==> config.mk <==
export PLATFORM = ihp-sg13g2
export DESIGN_NAME = sram_arbiter
export DESIGN_NICKNAME = d
export VERILOG_FILES = /design/src/rtl/mano_mem_pkg.sv /design/src/rtl/sram_arbiter_rr_arb2.sv /design/src/rtl/sram_arbiter.sv
export SDC_FILE = /design/constraint.sdc
export NUM_CORES = 1
export LEC_CHECK = 0
export BUFFER_PORTS_ARGS = -buffer_cell sg13g2_buf_4
export CAP_MARGIN = 10
export CORE_ASPECT_RATIO = 0.75
export CORE_MARGIN = 18
export CORE_UTILIZATION = 45
export DETAILED_ROUTE_END_ITERATION = 6
export MAX_ROUTING_LAYER = Metal4
export PLACE_DENSITY = 0.78
export SYNTH_ARGS = -nofsm -noshare
export SYNTH_HDL_FRONTEND = slang
export SYNTH_SLANG_ARGS = --single-unit
==> constraint.sdc <==
create_clock -name clk -period 0.8 [get_ports clk]
set_input_delay 0.08 -clock clk [delete_from_list [all_inputs] [get_ports clk]]
set_output_delay 0.08 -clock clk [all_outputs]
set_load 0.05 [all_outputs]
==> src/rtl/mano_mem_pkg.sv <==
// Shared definitions for the SRAM arbiter slice.
//   DATA_W / ADDR_W : requester and SRAM data/address widths
//   DEPTH           : implemented SRAM words; any address >= DEPTH is out of range
//   arb_state_t     : sequencer states (IDLE -> ACCESS [-> RESP] -> IDLE)
//   port_id_t       : identifies requester 0 (CPU) or 1 (loader/debug)
package mano_mem_pkg;

  localparam int DATA_W = 16;
  localparam int ADDR_W = 16;
  localparam int DEPTH  = 32;

  typedef enum logic [1:0] {
    IDLE   = 2'd0,
    ACCESS = 2'd1,
    RESP   = 2'd2
  } arb_state_t;

  typedef logic port_id_t;

endpackage

==> src/rtl/sram_arbiter_rr_arb2.sv <==
// Two-way round-robin picker (purely combinational).
//   req_i  [1:0] : request vector, bit n = port n
//   last_i       : port granted most recently
//   gnt_o  [1:0] : one-hot grant; all zero when nothing requests
// On a tie the port that was not granted last wins.
module rr_arb2
  import mano_mem_pkg::*;
(
  input  logic [1:0] req_i,
  input  port_id_t   last_i,
  output logic [1:0] gnt_o
);

  always_comb begin
    gnt_o = 2'b00;
    case (req_i)
      2'b01:   gnt_o = 2'b01;
      2'b10:   gnt_o = 2'b10;
      2'b11:   gnt_o = last_i ? 2'b01 : 2'b10;
      default: gnt_o = 2'b00;
    endcase
  end

endmodule

==> src/rtl/sram_arbiter.sv <==
// Two-port round-robin arbiter and sequencer in front of a single-port
// SRAM with a one-cycle registered read.
//   clk, rst                   : clock, synchronous active-high reset
//   req*/we*/addr*/wdata*      : requester inputs, held until that port's gnt
//   gnt*                       : one-cycle pulse, request accepted
//   err*                       : pulses with gnt when the address is out of range
//   rvalid*/rdata*             : read return; rdata holds between pulses
//   busy                       : sequencer not in IDLE
//   mem_we_n/mem_addr/mem_din  : SRAM control/address/write data
//   mem_dout                   : SRAM read data, valid the cycle after the access edge
//   state_dbg                  : current sequencer state
// Handshake: a requester raises req with we/addr/wdata stable and keeps them
// until it sees its gnt pulse; req must be low by the cycle after gnt, since a
// req still high when the sequencer is back in IDLE starts a new transaction.
// All outputs are registered.
module sram_arbiter #(
  parameter int DATA_W = mano_mem_pkg::DATA_W,
  parameter int ADDR_W = mano_mem_pkg::ADDR_W,
  parameter int DEPTH  = mano_mem_pkg::DEPTH
) (
  input  logic                    clk,
  input  logic                    rst,
  input  logic                    req0,
  input  logic                    req1,
  input  logic                    we0,
  input  logic                    we1,
  input  logic [ADDR_W-1:0]       addr0,
  input  logic [ADDR_W-1:0]       addr1,
  input  logic [DATA_W-1:0]       wdata0,
  input  logic [DATA_W-1:0]       wdata1,
  output logic                    gnt0,
  output logic                    gnt1,
  output logic                    rvalid0,
  output logic                    rvalid1,
  output logic [DATA_W-1:0]       rdata0,
  output logic [DATA_W-1:0]       rdata1,
  output logic                    err0,
  output logic                    err1,
  output logic                    busy,
  output logic                    mem_we_n,
  output logic [ADDR_W-1:0]       mem_addr,
  output logic [DATA_W-1:0]       mem_din,
  input  logic [DATA_W-1:0]       mem_dout,
  output mano_mem_pkg::arb_state_t state_dbg
);

  import mano_mem_pkg::*;

  arb_state_t        state_q, state_d;
  port_id_t          last_q, last_d;   // last granted port
  port_id_t          cur_q, cur_d;     // port owning the cycle in flight
  logic              wr_q, wr_d;       // cycle in flight is a write
  logic              oor_q, oor_d;     // cycle in flight is out of range
  logic [1:0]        gnt_q, gnt_d;
  logic [1:0]        err_q, err_d;
  logic [1:0]        rvalid_q, rvalid_d;
  logic [DATA_W-1:0] rdata0_q, rdata0_d;
  logic [DATA_W-1:0] rdata1_q, rdata1_d;
  logic              busy_q, busy_d;
  logic              mem_we_n_q, mem_we_n_d;
  logic [ADDR_W-1:0] mem_addr_q, mem_addr_d;
  logic [DATA_W-1:0] mem_din_q, mem_din_d;

  logic [1:0]        pick;
  logic              any_pick;
  port_id_t          win;
  logic              we_w;
  logic [ADDR_W-1:0] addr_w;
  logic [DATA_W-1:0] wdata_w;
  logic              oor_w;

  rr_arb2 u_rr (
    .req_i  ({req1, req0}),
    .last_i (last_q),
    .gnt_o  (pick)
  );

  // Winner's request fields, only meaningful while any_pick is high.
  assign any_pick = |pick;
  assign win      = pick[1];
  assign we_w     = win ? we1    : we0;
  assign addr_w   = win ? addr1  : addr0;
  assign wdata_w  = win ? wdata1 : wdata0;
  assign oor_w    = (addr_w >= ADDR_W'(DEPTH));

  // State register (plus all registered outputs)
  always_ff @(posedge clk) begin
    if (rst) begin
      state_q    <= IDLE;
      last_q     <= 1'b1;   // port 0 wins the first tie
      cur_q      <= 1'b0;
      wr_q       <= 1'b0;
      oor_q      <= 1'b0;
      gnt_q      <= '0;
      err_q      <= '0;
      rvalid_q   <= '0;
      rdata0_q   <= '0;
      rdata1_q   <= '0;
      busy_q     <= 1'b0;
      mem_we_n_q <= 1'b1;
      mem_addr_q <= '0;
      mem_din_q  <= '0;
    end else begin
      state_q    <= state_d;
      last_q     <= last_d;
      cur_q      <= cur_d;
      wr_q       <= wr_d;
      oor_q      <= oor_d;
      gnt_q      <= gnt_d;
      err_q      <= err_d;
      rvalid_q   <= rvalid_d;
      rdata0_q   <= rdata0_d;
      rdata1_q   <= rdata1_d;
      busy_q     <= busy_d;
      mem_we_n_q <= mem_we_n_d;
      mem_addr_q <= mem_addr_d;
      mem_din_q  <= mem_din_d;
    end
  end

  // Next-state logic
  always_comb begin
    state_d = state_q;
    case (state_q)
      IDLE:    if (any_pick) state_d = ACCESS;
      ACCESS:  state_d = wr_q ? IDLE : RESP;
      RESP:    state_d = IDLE;
      default: state_d = IDLE;
    endcase
  end

  // Output / datapath next values. Pulses (gnt, err, rvalid) and the write
  // strobe default to their idle level so each lasts exactly one cycle.
  always_comb begin
    last_d     = last_q;
    cur_d      = cur_q;
    wr_d       = wr_q;
    oor_d      = oor_q;
    gnt_d      = '0;
    err_d      = '0;
    rvalid_d   = '0;
    rdata0_d   = rdata0_q;
    rdata1_d   = rdata1_q;
    mem_we_n_d = 1'b1;
    mem_addr_d = mem_addr_q;
    mem_din_d  = mem_din_q;
    busy_d     = (state_d != IDLE);

    case (state_q)
      IDLE: begin
        if (any_pick) begin
          mem_addr_d   = addr_w;
          mem_din_d    = wdata_w;
          // Out-of-range writes must never strobe the SRAM (it would alias).
          mem_we_n_d   = ~we_w | oor_w;
          gnt_d[win]   = 1'b1;
          err_d[win]   = oor_w;
          last_d       = win;
          cur_d        = win;
          wr_d         = we_w;
          oor_d        = oor_w;
        end
      end
      RESP: begin
        // Out-of-range reads complete normally but return zero.
        rvalid_d[cur_q] = 1'b1;
        if (cur_q) rdata1_d = oor_q ? '0 : mem_dout;
        else       rdata0_d = oor_q ? '0 : mem_dout;
      end
      default: ;
    endcase
  end

  assign gnt0      = gnt_q[0];
  assign gnt1      = gnt_q[1];
  assign err0      = err_q[0];
  assign err1      = err_q[1];
  assign rvalid0   = rvalid_q[0];
  assign rvalid1   = rvalid_q[1];
  assign rdata0    = rdata0_q;
  assign rdata1    = rdata1_q;
  assign busy      = busy_q;
  assign mem_we_n  = mem_we_n_q;
  assign mem_addr  = mem_addr_q;
  assign mem_din   = mem_din_q;
  assign state_dbg = state_q;

endmodule

==> impl_metrics.env, run 1 <==
export IMPL_io_buffers=159
export IMPL_fillers=561
export IMPL_gp_congestion=0.685
export IMPL_start_kind="flop"
export IMPL_rsz0062_at_grt="yes"
export IMPL_hp_class="primary input to flop"
export IMPL_avgSynthCellArea_um2=19.3
export IMPL_start_util_pct=45.5
export IMPL_ant_nets=0
export IMPL_finalSetupTns_ns=-9.35
export IMPL_max_freq_ghz=1.02
export IMPL_drt_iter0_markers=232
export IMPL_drive_gt1_share_pct=46.2
export IMPL_fin_ws_ns=-0.177
export IMPL_areaGrowthSynthToFinish_pct=72.7
export IMPL_num_tap_cells=0
export IMPL_n_antenna_cell=0
export IMPL_fin_crit_sh_pct=122
export IMPL_cts_made_buffers=17
export IMPL_worst_slew_pin_slew_ns=0.235
export IMPL_grt_pass1_wl_um=27500
export IMPL_irDropWorstVdd_mv=24.3
export IMPL_die_w_um=178
export IMPL_crit_type="flop to flop"
export IMPL_yosys_register_bits=78
export IMPL_wl_um=18500
export IMPL_num_vias=3543
export IMPL_synth_area_mm2=0.00685
export IMPL_netlist_top_cell_by_area="dfrbpq_1"
export IMPL_synth_comb_area_leader="simple AND/OR/NAND/NOR gates"
export IMPL_dieArea_mm2=0.0255
export IMPL_relSlewSlack_pct=90.6
export IMPL_synth_compound_area_share_pct=11.7
export IMPL_drv_fanout=1
export IMPL_antenna_found_initial=0
export IMPL_violations="max-fanout violations, negative setup slack"
export IMPL_p_per_area_mw_per_mm2=1010
export IMPL_path_clk_slew_ns=0.03
export IMPL_netlist_top_cells_area="dfrbpq_1, mux2_1, nand2_1"
export IMPL_synthSimpleGateAreaFrac_pct=17.9
export IMPL_yosysTopAreaCellShare_pct=55.8
export IMPL_ys_seq_area_share_pct=55.8
export IMPL_clock_sinks=78
export IMPL_die_h_um=143
export IMPL_p_leak_nw=334
export IMPL_ios=160
export IMPL_final_nets=764
export IMPL_overflow=0
export IMPL_htree_levels=4
export IMPL_row_count=28
export IMPL_dpl_hpwl_um=13900
export IMPL_holdWs_ns=0.0460
export IMPL_outcome="finished with violations"
export IMPL_multi_input_area_mm2=0.00300
export IMPL_crit_path_max_fanout=8
export IMPL_wl_per_cell_um=26.8
export IMPL_route_detailed_drc=0
export IMPL_cts_hold_buf=0
export IMPL_finClkSkew_ns=0.00651
export IMPL_grt_pass1_vias=3874
export IMPL_hold_viol=0
export IMPL_max_cap_viol_count=0
export IMPL_cts_root_buf="buf_8"
export IMPL_finalPower_mw=12.0
export IMPL_setup_viol_count_final=74
export IMPL_cp_end_kind="flop"
export IMPL_muxShareOfSynthArea_pct=8.56
export IMPL_viasPerCell=5.13
export IMPL_first_pass_iters=4
export IMPL_syn_inst=355
export IMPL_synth_xor_area_share_pct=0
export IMPL_coreArea_mm2=0.0150
export IMPL_clockBufferDepth=2
export IMPL_required_ns=0.97
export IMPL_yosysWarningCount=1
export IMPL_ff_latch_area_mm2=0.00383
export IMPL_grt_max_degree=17
export IMPL_crit_arrival_ns=1.14
export IMPL_period_needed_ns=0.977
export IMPL_finalMaxSlewViolations=0
export IMPL_clk_latency_ns=0.29
export IMPL_grt_usage_pct=13.6
export IMPL_cts_tree="done"
export IMPL_synth_cell_type_count=28
cells in the mapped netlist:
library cell / instances
dfrbpq_1: 78
nand3_1: 2
nand2_2: 2
a21oi_1: 35
a21o_1: 35
nor3_1: 2
a221oi_1: 1
buf_8: 6
and3_1: 2
mux2_2: 3
nor2_1: 4
a22oi_1: 1
or2_1: 2
and2_1: 38
buf_16: 3
buf_1: 6
nor4_1: 5
or3_1: 1
nand2b_1: 4
tiehi: 1
nand2_1: 66
a21oi_2: 1
mux2_1: 29
nor2b_2: 2
inv_2: 1
nor2b_1: 16
buf_2: 7
inv_1: 2
path summary, 6_finish.rpt:
kind / startpoint / to / slack [ns] / cells after the start
worst max-delay path: state_dbg[0]$_SDFF_PP0_ / rdata0[9]$_SDFFE_PP0P_ / -0.18 / 6
worst max register to register: state_dbg[0]$_SDFF_PP0_ / rdata0[9]$_SDFFE_PP0P_ / -0.18 / 6
worst min-delay path: mem_dout[10] / rdata0[10]$_SDFFE_PP0P_ / 0.05 / 4
worst min register to register: rdata1[6]$_SDFFE_PP0P_ / rdata1[6]$_SDFFE_PP0P_ / 0.30 / 2
cell type report:
type | count | share of cell area, %
flip-flops and latches | 78 | 32.4
repair buffers | 249 | 30.1
multi-input cells | 251 | 25.4
clock buffers | 29 | 7.07
tie cells | 78 | 4.79
inverters | 3 | 0.184
clock inverters | 2 | 0.0921
repair_timing:
action	CTS	global route
gates resized for setup	91	29
pin swaps	54	17
setup buffers	17	5
setup endpoints to repair	75	77
registers in the layout, indices dropped and copies added (netlist names):
signal,count
wr_q,1
rdata0,16
err_q,2
gnt_q,2
cur_q,1
last_q,1
mem_din,16
oor_q,1
mem_we_n,1
state_dbg,2
rdata1,16
mem_addr,16
rvalid_q,2
busy,1
worst max-delay path, cell delays in order (launching register included):
cell and delay [ns]:
dfrbpq_2 0.21, buf_8 0.09, nor2b_2 0.08, nor2b_2 0.21, buf_8 0.14, nand2_2 0.07, a21oi_2 0.07
per-stage QoR:
| step | area (µm²) | cells | utilization [%] | worst slack, ns |
|---|---|---|---|---|
| floorplan | 7530 | 432 | - | -0.147 |
| global placement | 10200 | 639 | 67.7 | -0.134 |
| detailed placement | 10200 | 639 | 67.7 | -0.175 |
| CTS | 11600 | 686 | 77.2 | -0.120 |
| global route | 11800 | 690 | 78.6 | -0.215 |
| finish | 11800 | 690 | 78.6 | -0.177 |
logic make-up (layout without fill, tap and decap cells):
kind of cell | after synthesis | after routing
buffers and inverters | 25 | 283
and+or+nand+nor | 146 | 146
muxes | 32 | 32
DFF | 78 | 78
other | 1 | 78
AOI/OAI and AO/OA | 73 | 73
where the power goes:
group	internal, mW	switching (mW)
logic	0.914	0.891
registers	5.57	0.0946
clock network	3.16	1.35
total	9.65	2.34
layer usage:
layer   track usage (%)  wire (µm)  up-vias
Metal1                -          -     1841
Metal5                -          0        -
Metal4           0.0726        281        0
Metal3             13.5       7040       44
Metal2             27.1      11100     1658
placed cells by master (no fill, tap or decap), drive strengths merged:
cell type / instances
nor4: 5
inv: 5
mux2: 32
buf: 278
a21o: 35
nand2: 68
a221oi: 1
a22oi: 1
nor2: 4
or2: 2
or3: 1
dfrbpq: 78
nor3: 2
nor2b: 18
tiehi: 78
and3: 2
a21oi: 36
and2: 38
nand2b: 4
nand3: 2
Note: power is estimated with default switching activity, not from simulation.
==> run 2: changes to the inputs <==
==> constraint.sdc (replaced) <==
create_clock -name clk -period 0.85 [get_ports clk]
set_input_delay 0.085 -clock clk [delete_from_list [all_inputs] [get_ports clk]]
set_output_delay 0.085 -clock clk [all_outputs]
set_load 0.05 [all_outputs]
==> run 2 against run 1 <==
Net effect: the run still ends with max-fanout violations, negative setup slack unresolved; global-route usage down 0.80 points; clock skew up 0.0032 ns; non-clock buffer count down 32; clock power down 6.6%; wire length down 3.8%; critical endpoint is now rdata0[7]$_SDFFE_PP0P_; clock-buffer cell count unchanged; sequential power down 5.8%; maximum frequency up 3.4%; critical path depth unchanged; total power down 6.8%; flip-flop and latch count unchanged.
==> impl_metrics.env, run 2 (synthesized netlist as in run 1, its figures left out) <==
export IMPL_fin_ws_ns=-0.0956
export IMPL_final_common_cell="buf_4"
export IMPL_start_kind="flop"
export IMPL_num_vias=3380
export IMPL_wl_per_cell_um=27.0
export IMPL_num_tap_cells=0
export IMPL_ios=160
export IMPL_viasPerCell=5.14
export IMPL_die_w_um=178
export IMPL_drv_fanout=1
export IMPL_cts_hold_buf=0
export IMPL_violations="max-fanout violations, negative setup slack"
export IMPL_clk_latency_ns=0.30
export IMPL_grt_max_degree=17
export IMPL_ant_nets=0
export IMPL_max_freq_ghz=1.06
export IMPL_antenna_found_initial=0
export IMPL_wl_um=17800
export IMPL_period_needed_ns=0.946
export IMPL_crit_chain="buf_8 > nor2b_2 > nor2b_2 > buf_8 > nand2_2 > a21oi_1"
export IMPL_cts_root_buf="buf_8"
export IMPL_crit_arrival_ns=1.10
export IMPL_clock_sinks=78
export IMPL_overflow=0
export IMPL_most_common_layout_cells="buf_4, tiehi, dfrbpq_1"
export IMPL_io_buffers=159
export IMPL_dpl_hpwl_um=13600
export IMPL_hp_class="primary input to flop"
export IMPL_dieArea_mm2=0.0255
export IMPL_max_cap_viol_count=0
export IMPL_grt_usage_pct=12.8
export IMPL_setup_viol_count_final=69
export IMPL_rsz0062_at_grt="yes"
export IMPL_p_leak_nw=350
export IMPL_relSlewSlack_pct=90.4
export IMPL_crit_slowest_cell="dfrbpq_2"
export IMPL_areaGrowthSynthToFinish_pct=67.1
export IMPL_hold_viol=0
export IMPL_start_util_pct=45.5
export IMPL_crit_buf_inv=2
export IMPL_grt_pass1_wl_um=26000
export IMPL_cts_made_buffers=17
export IMPL_required_ns=1.01
export IMPL_outcome="finished with violations"
export IMPL_irDropWorstVdd_mv=28.9
export IMPL_n_antenna_cell=0
export IMPL_first_pass_iters=4
export IMPL_final_nets=732
export IMPL_crit_family="simple AND/OR/NAND/NOR gates"
export IMPL_crit_type="flop to flop"
export IMPL_placed_cells=615
export IMPL_die_h_um=143
export IMPL_path_clk_slew_ns=0.03
export IMPL_cts_tree="done"
export IMPL_finClkSkew_ns=0.00975
export IMPL_row_count=28
export IMPL_route_detailed_drc=0
export IMPL_fin_crit_sh_pct=111
export IMPL_gp_congestion=0.699
export IMPL_cp_end_kind="flop"
export IMPL_clockBufferDepth=2
export IMPL_max_stage_delay_ns=0.20
export IMPL_finalSetupTns_ns=-3.73
export IMPL_p_per_area_mw_per_mm2=977
export IMPL_finalMaxSlewViolations=0
export IMPL_drt_iter0_markers=160
export IMPL_instances_no_fill=658
export IMPL_grt_pass1_vias=3706
export IMPL_htree_levels=4
export IMPL_worst_slew_pin_slew_ns=0.240
export IMPL_drive_gt1_share_pct=44.7
export IMPL_coreArea_mm2=0.0150
export IMPL_crit_path_max_fanout=8
## run 2: changes by cell type in the layout (fill, tap and decap cells not counted), moves of 2 or more
cell and delta:
a21oi_1 +2, a21oi_2 -2, buf_1 -23, buf_16 -2, buf_2 -7, nand2_1 +9
nand2_2 -9, nand2b_1 +2, nand2b_2 -2
## run 2: worst reg2reg max path, stage delays in order (launching register included)
cell and delay, ns:
dfrbpq_2 0.20, buf_8 0.08, nor2b_2 0.08, nor2b_2 0.18
buf_8 0.12, nand2_2 0.05, a21oi_1 0.09
## run 2: cell type report
type	count	area, µm²
inverter	3	21.8
tie	78	566
sequential	78	3830
fill	596	3600
clock buffer	29	836
timing repair buffer	217	3250
clock inverter	2	10.9
multi-input combinational	251	2930
## run 2: power by group
part           total [mW]  switching [mW]  internal (mW)
Combinational        1.62           0.811          0.811
Sequential           5.33          0.0842           5.24
Clock                4.22            1.25           2.98
## run 2: final timing paths
path                                start                      end  slack [ns]  cells after the start
setup / recovery  state_dbg[0]$_SDFF_PP0_   rdata0[7]$_SDFFE_PP0P_        -0.1                      6
hold / removal               mem_dout[12]  rdata0[12]$_SDFFE_PP0P_        0.06                      4
setup reg to reg  state_dbg[0]$_SDFF_PP0_   rdata0[7]$_SDFFE_PP0P_        -0.1                      6
hold reg to reg   rdata1[12]$_SDFFE_PP0P_  rdata1[12]$_SDFFE_PP0P_        0.30                      2
## run 2: routing by layer
metal | up-vias | GRT usage [%] | wire length [µm]
Metal3 | 60 | 12.9 | 6670
Metal1 | 1782 | - | -
Metal2 | 1538 | 25.2 | 10700
Metal4 | 0 | 0.127 | 440
Metal5 | - | - | 0
## run 2: what timing repair did
action,in CTS,in global routing
gates resized for setup,67,39
setup buffers,6,7
setup endpoints to repair,72,75
pin swaps,40,34
## run 2: per-stage QoR
stage	utilization [%]	setup WS [ns]	cell area, µm²	total power, mW	hold WS, ns
floorplan	-	-0.0986	7520	6.19	0.185
global placement	65.5	-0.0754	9850	6.75	0.274
detailed placement	65.5	-0.145	9850	6.79	0.277
CTS	74.0	-0.0774	11100	11.1	0.0334
global route	76.1	-0.159	11400	11.5	0.0393
finish	76.1	-0.0956	11400	11.2	0.0561
==> run 3: changes to the inputs <==
--- a/config.mk
+++ b/config.mk
@@ -8,7 +8,7 @@
 export BUFFER_PORTS_ARGS = -buffer_cell sg13g2_buf_4
 export CAP_MARGIN = 10
 export CORE_ASPECT_RATIO = 0.75
-export CORE_MARGIN = 18
+export CORE_MARGIN = 20
 export CORE_UTILIZATION = 45
 export DETAILED_ROUTE_END_ITERATION = 6
 export MAX_ROUTING_LAYER = Metal4
==> run 3 against run 2 <==
Net effect: the run still ends with max-fanout violations, negative setup slack unresolved; sequential power is essentially flat; critical path depth stayed put; combinational power up 4%; final cell count up 1.2%; clock power about the same; register-to-register slack got worse by 0.05 ns; worst hold slack lost 0.014 ns; critical endpoint is now mem_din[13]$_SDFFE_PP0P_; maximum frequency shrank 5.2%.
==> impl_metrics.env, run 3 (synthesized netlist as in run 1, its figures left out) <==
export IMPL_outcome="finished with violations"
export IMPL_violations="max-fanout violations, negative setup slack"
export IMPL_p_leak_nw=314
export IMPL_instances_no_fill=666
export IMPL_crit_arrival_ns=1.17
export IMPL_grt_pass1_wl_um=26900
export IMPL_final_nets=740
export IMPL_drv_fanout=1
export IMPL_dieArea_mm2=0.0268
export IMPL_gp_congestion=0.737
export IMPL_most_common_layout_cells="buf_4, tiehi, dfrbpq_1"
export IMPL_row_count=27
export IMPL_fin_crit_sh_pct=117
export IMPL_route_detailed_drc=0
export IMPL_finalMaxSlewViolations=0
export IMPL_irDropWorstVdd_mv=42.6
export IMPL_path_clk_slew_ns=0.03
export IMPL_fin_ws_ns=-0.147
export IMPL_clock_sinks=78
export IMPL_cts_tree="done"
export IMPL_coreArea_mm2=0.0145
export IMPL_die_w_um=182
export IMPL_overflow=0
export IMPL_cts_made_buffers=17
export IMPL_num_tap_cells=0
export IMPL_cts_root_buf="buf_8"
export IMPL_required_ns=1.02
export IMPL_grt_pass1_vias=3699
export IMPL_drive_gt1_share_pct=45.8
export IMPL_antenna_found_initial=0
export IMPL_max_freq_ghz=1.00
export IMPL_finClkSkew_ns=0.0104
export IMPL_areaGrowthSynthToFinish_pct=69.9
export IMPL_relSlewSlack_pct=90.4
export IMPL_num_vias=3430
export IMPL_hold_viol=0
export IMPL_placed_cells=620
export IMPL_wl_um=18800
export IMPL_pre_cts_ws_ns=-0.111
export IMPL_p_per_area_mw_per_mm2=966
export IMPL_dpl_hpwl_um=14300
export IMPL_fin_util_pct=80.2
export IMPL_rsz0062_at_grt="yes"
export IMPL_wl_per_cell_um=28.3
export IMPL_setup_viol_count_final=68
export IMPL_crit_type="flop to flop"
export IMPL_hp_class="primary input to flop"
export IMPL_ios=160
export IMPL_die_h_um=147
export IMPL_cp_end_kind="flop"
export IMPL_crit_path_max_fanout=8
export IMPL_fillers=506
export IMPL_finalSetupTns_ns=-5.12
export IMPL_period_needed_ns=0.997
export IMPL_io_buffers=159
export IMPL_max_cap_viol_count=0
export IMPL_clk_latency_ns=0.30
export IMPL_worst_slew_pin_slew_ns=0.240
export IMPL_final_common_cell="buf_4"
export IMPL_first_pass_iters=4
export IMPL_htree_levels=4
export IMPL_ant_nets=0
export IMPL_start_kind="flop"
export IMPL_grt_max_degree=17
export IMPL_viasPerCell=5.15
export IMPL_clockBufferDepth=2
export IMPL_grt_usage_pct=12.6
export IMPL_start_util_pct=47.2
export IMPL_drt_iter0_markers=187
export IMPL_n_antenna_cell=0
[run 3: changes by cell type in the layout (fill, tap and decap cells not counted), moves of 2 or more]
cell     before  now
a21oi_2      25   28
buf_2         5   10
buf_16       19   23
a21oi_1      11    8
buf_8        25   22
buf_1        37   39
[run 3: where the power goes]
part	internal, mW	total [mW]	switching (mW)
clock	2.98	4.23	1.26
combinational	0.853	1.68	0.829
sequential	5.24	5.33	0.0863
total	9.07	11.2	2.17
[run 3: area by class of cell]
cell class	instances	area [µm²]	area share, %
Timing Repair Buffer	225	3420	29.4
Inverter	3	21.8	0.187
Clock inverter	2	10.9	0.0936
Clock buffer	29	836	7.19
Sequential cell	78	3820	32.9
Tie cell	78	566	4.87
Multi-Input combinational cell	251	2950	25.4
[run 3: metrics by stage]
step	total power [mW]	instance area (µm²)	hold slack, ns
after CTS	11.2	11300	0.0283
after floorplan	6.19	7520	0.185
final	11.2	11600	0.0420
after detailed placement	6.81	9940	0.273
after global routing	11.6	11600	0.0225
after global placement	6.78	9940	0.268
[run 3: critical path: stages (launching register included)]
cell	delay (ns)
dfrbpq_1	0.20
nand2_2	0.06
and2_2	0.15
buf_8	0.11
buf_16	0.08
mux2_1	0.17
a21o_1	0.11
[run 3: worst paths after layout]
| check | cells after the start | slack, ns | endpoint | start |
|---|---|---|---|---|
| setup / recovery | 6 | -0.15 | mem_din[13]$_SDFFE_PP0P_ | last_q$_SDFFE_PP1P_ |
| hold / removal | 3 | 0.04 | state_dbg[1]$_SDFF_PP0_ | rst |
| setup reg to reg | 6 | -0.15 | mem_din[13]$_SDFFE_PP0P_ | last_q$_SDFFE_PP1P_ |
| hold reg to reg | 1 | 0.28 | state_dbg[1]$_SDFF_PP0_ | wr_q$_SDFFE_PP0P_ |
[run 3: per-layer routing]
layer   wire length (µm)  up-vias  share of wire (%)  global-route usage (%)
Metal2             11000     1557                 59                    25.1
Metal5                 0        -                  0                       -
Metal3              7170       84                 38                    12.6
Metal1                 -     1789                  -                       -
Metal4               605        0                3.2                       0
[run 3: repair_timing]
action / CTS / global route
hold buffers: 0 / 0
gates resized for setup: 76 / 44
pin swaps: 43 / 24
endpoints found under the setup margin: 67 / 76
setup buffers: 10 / 5
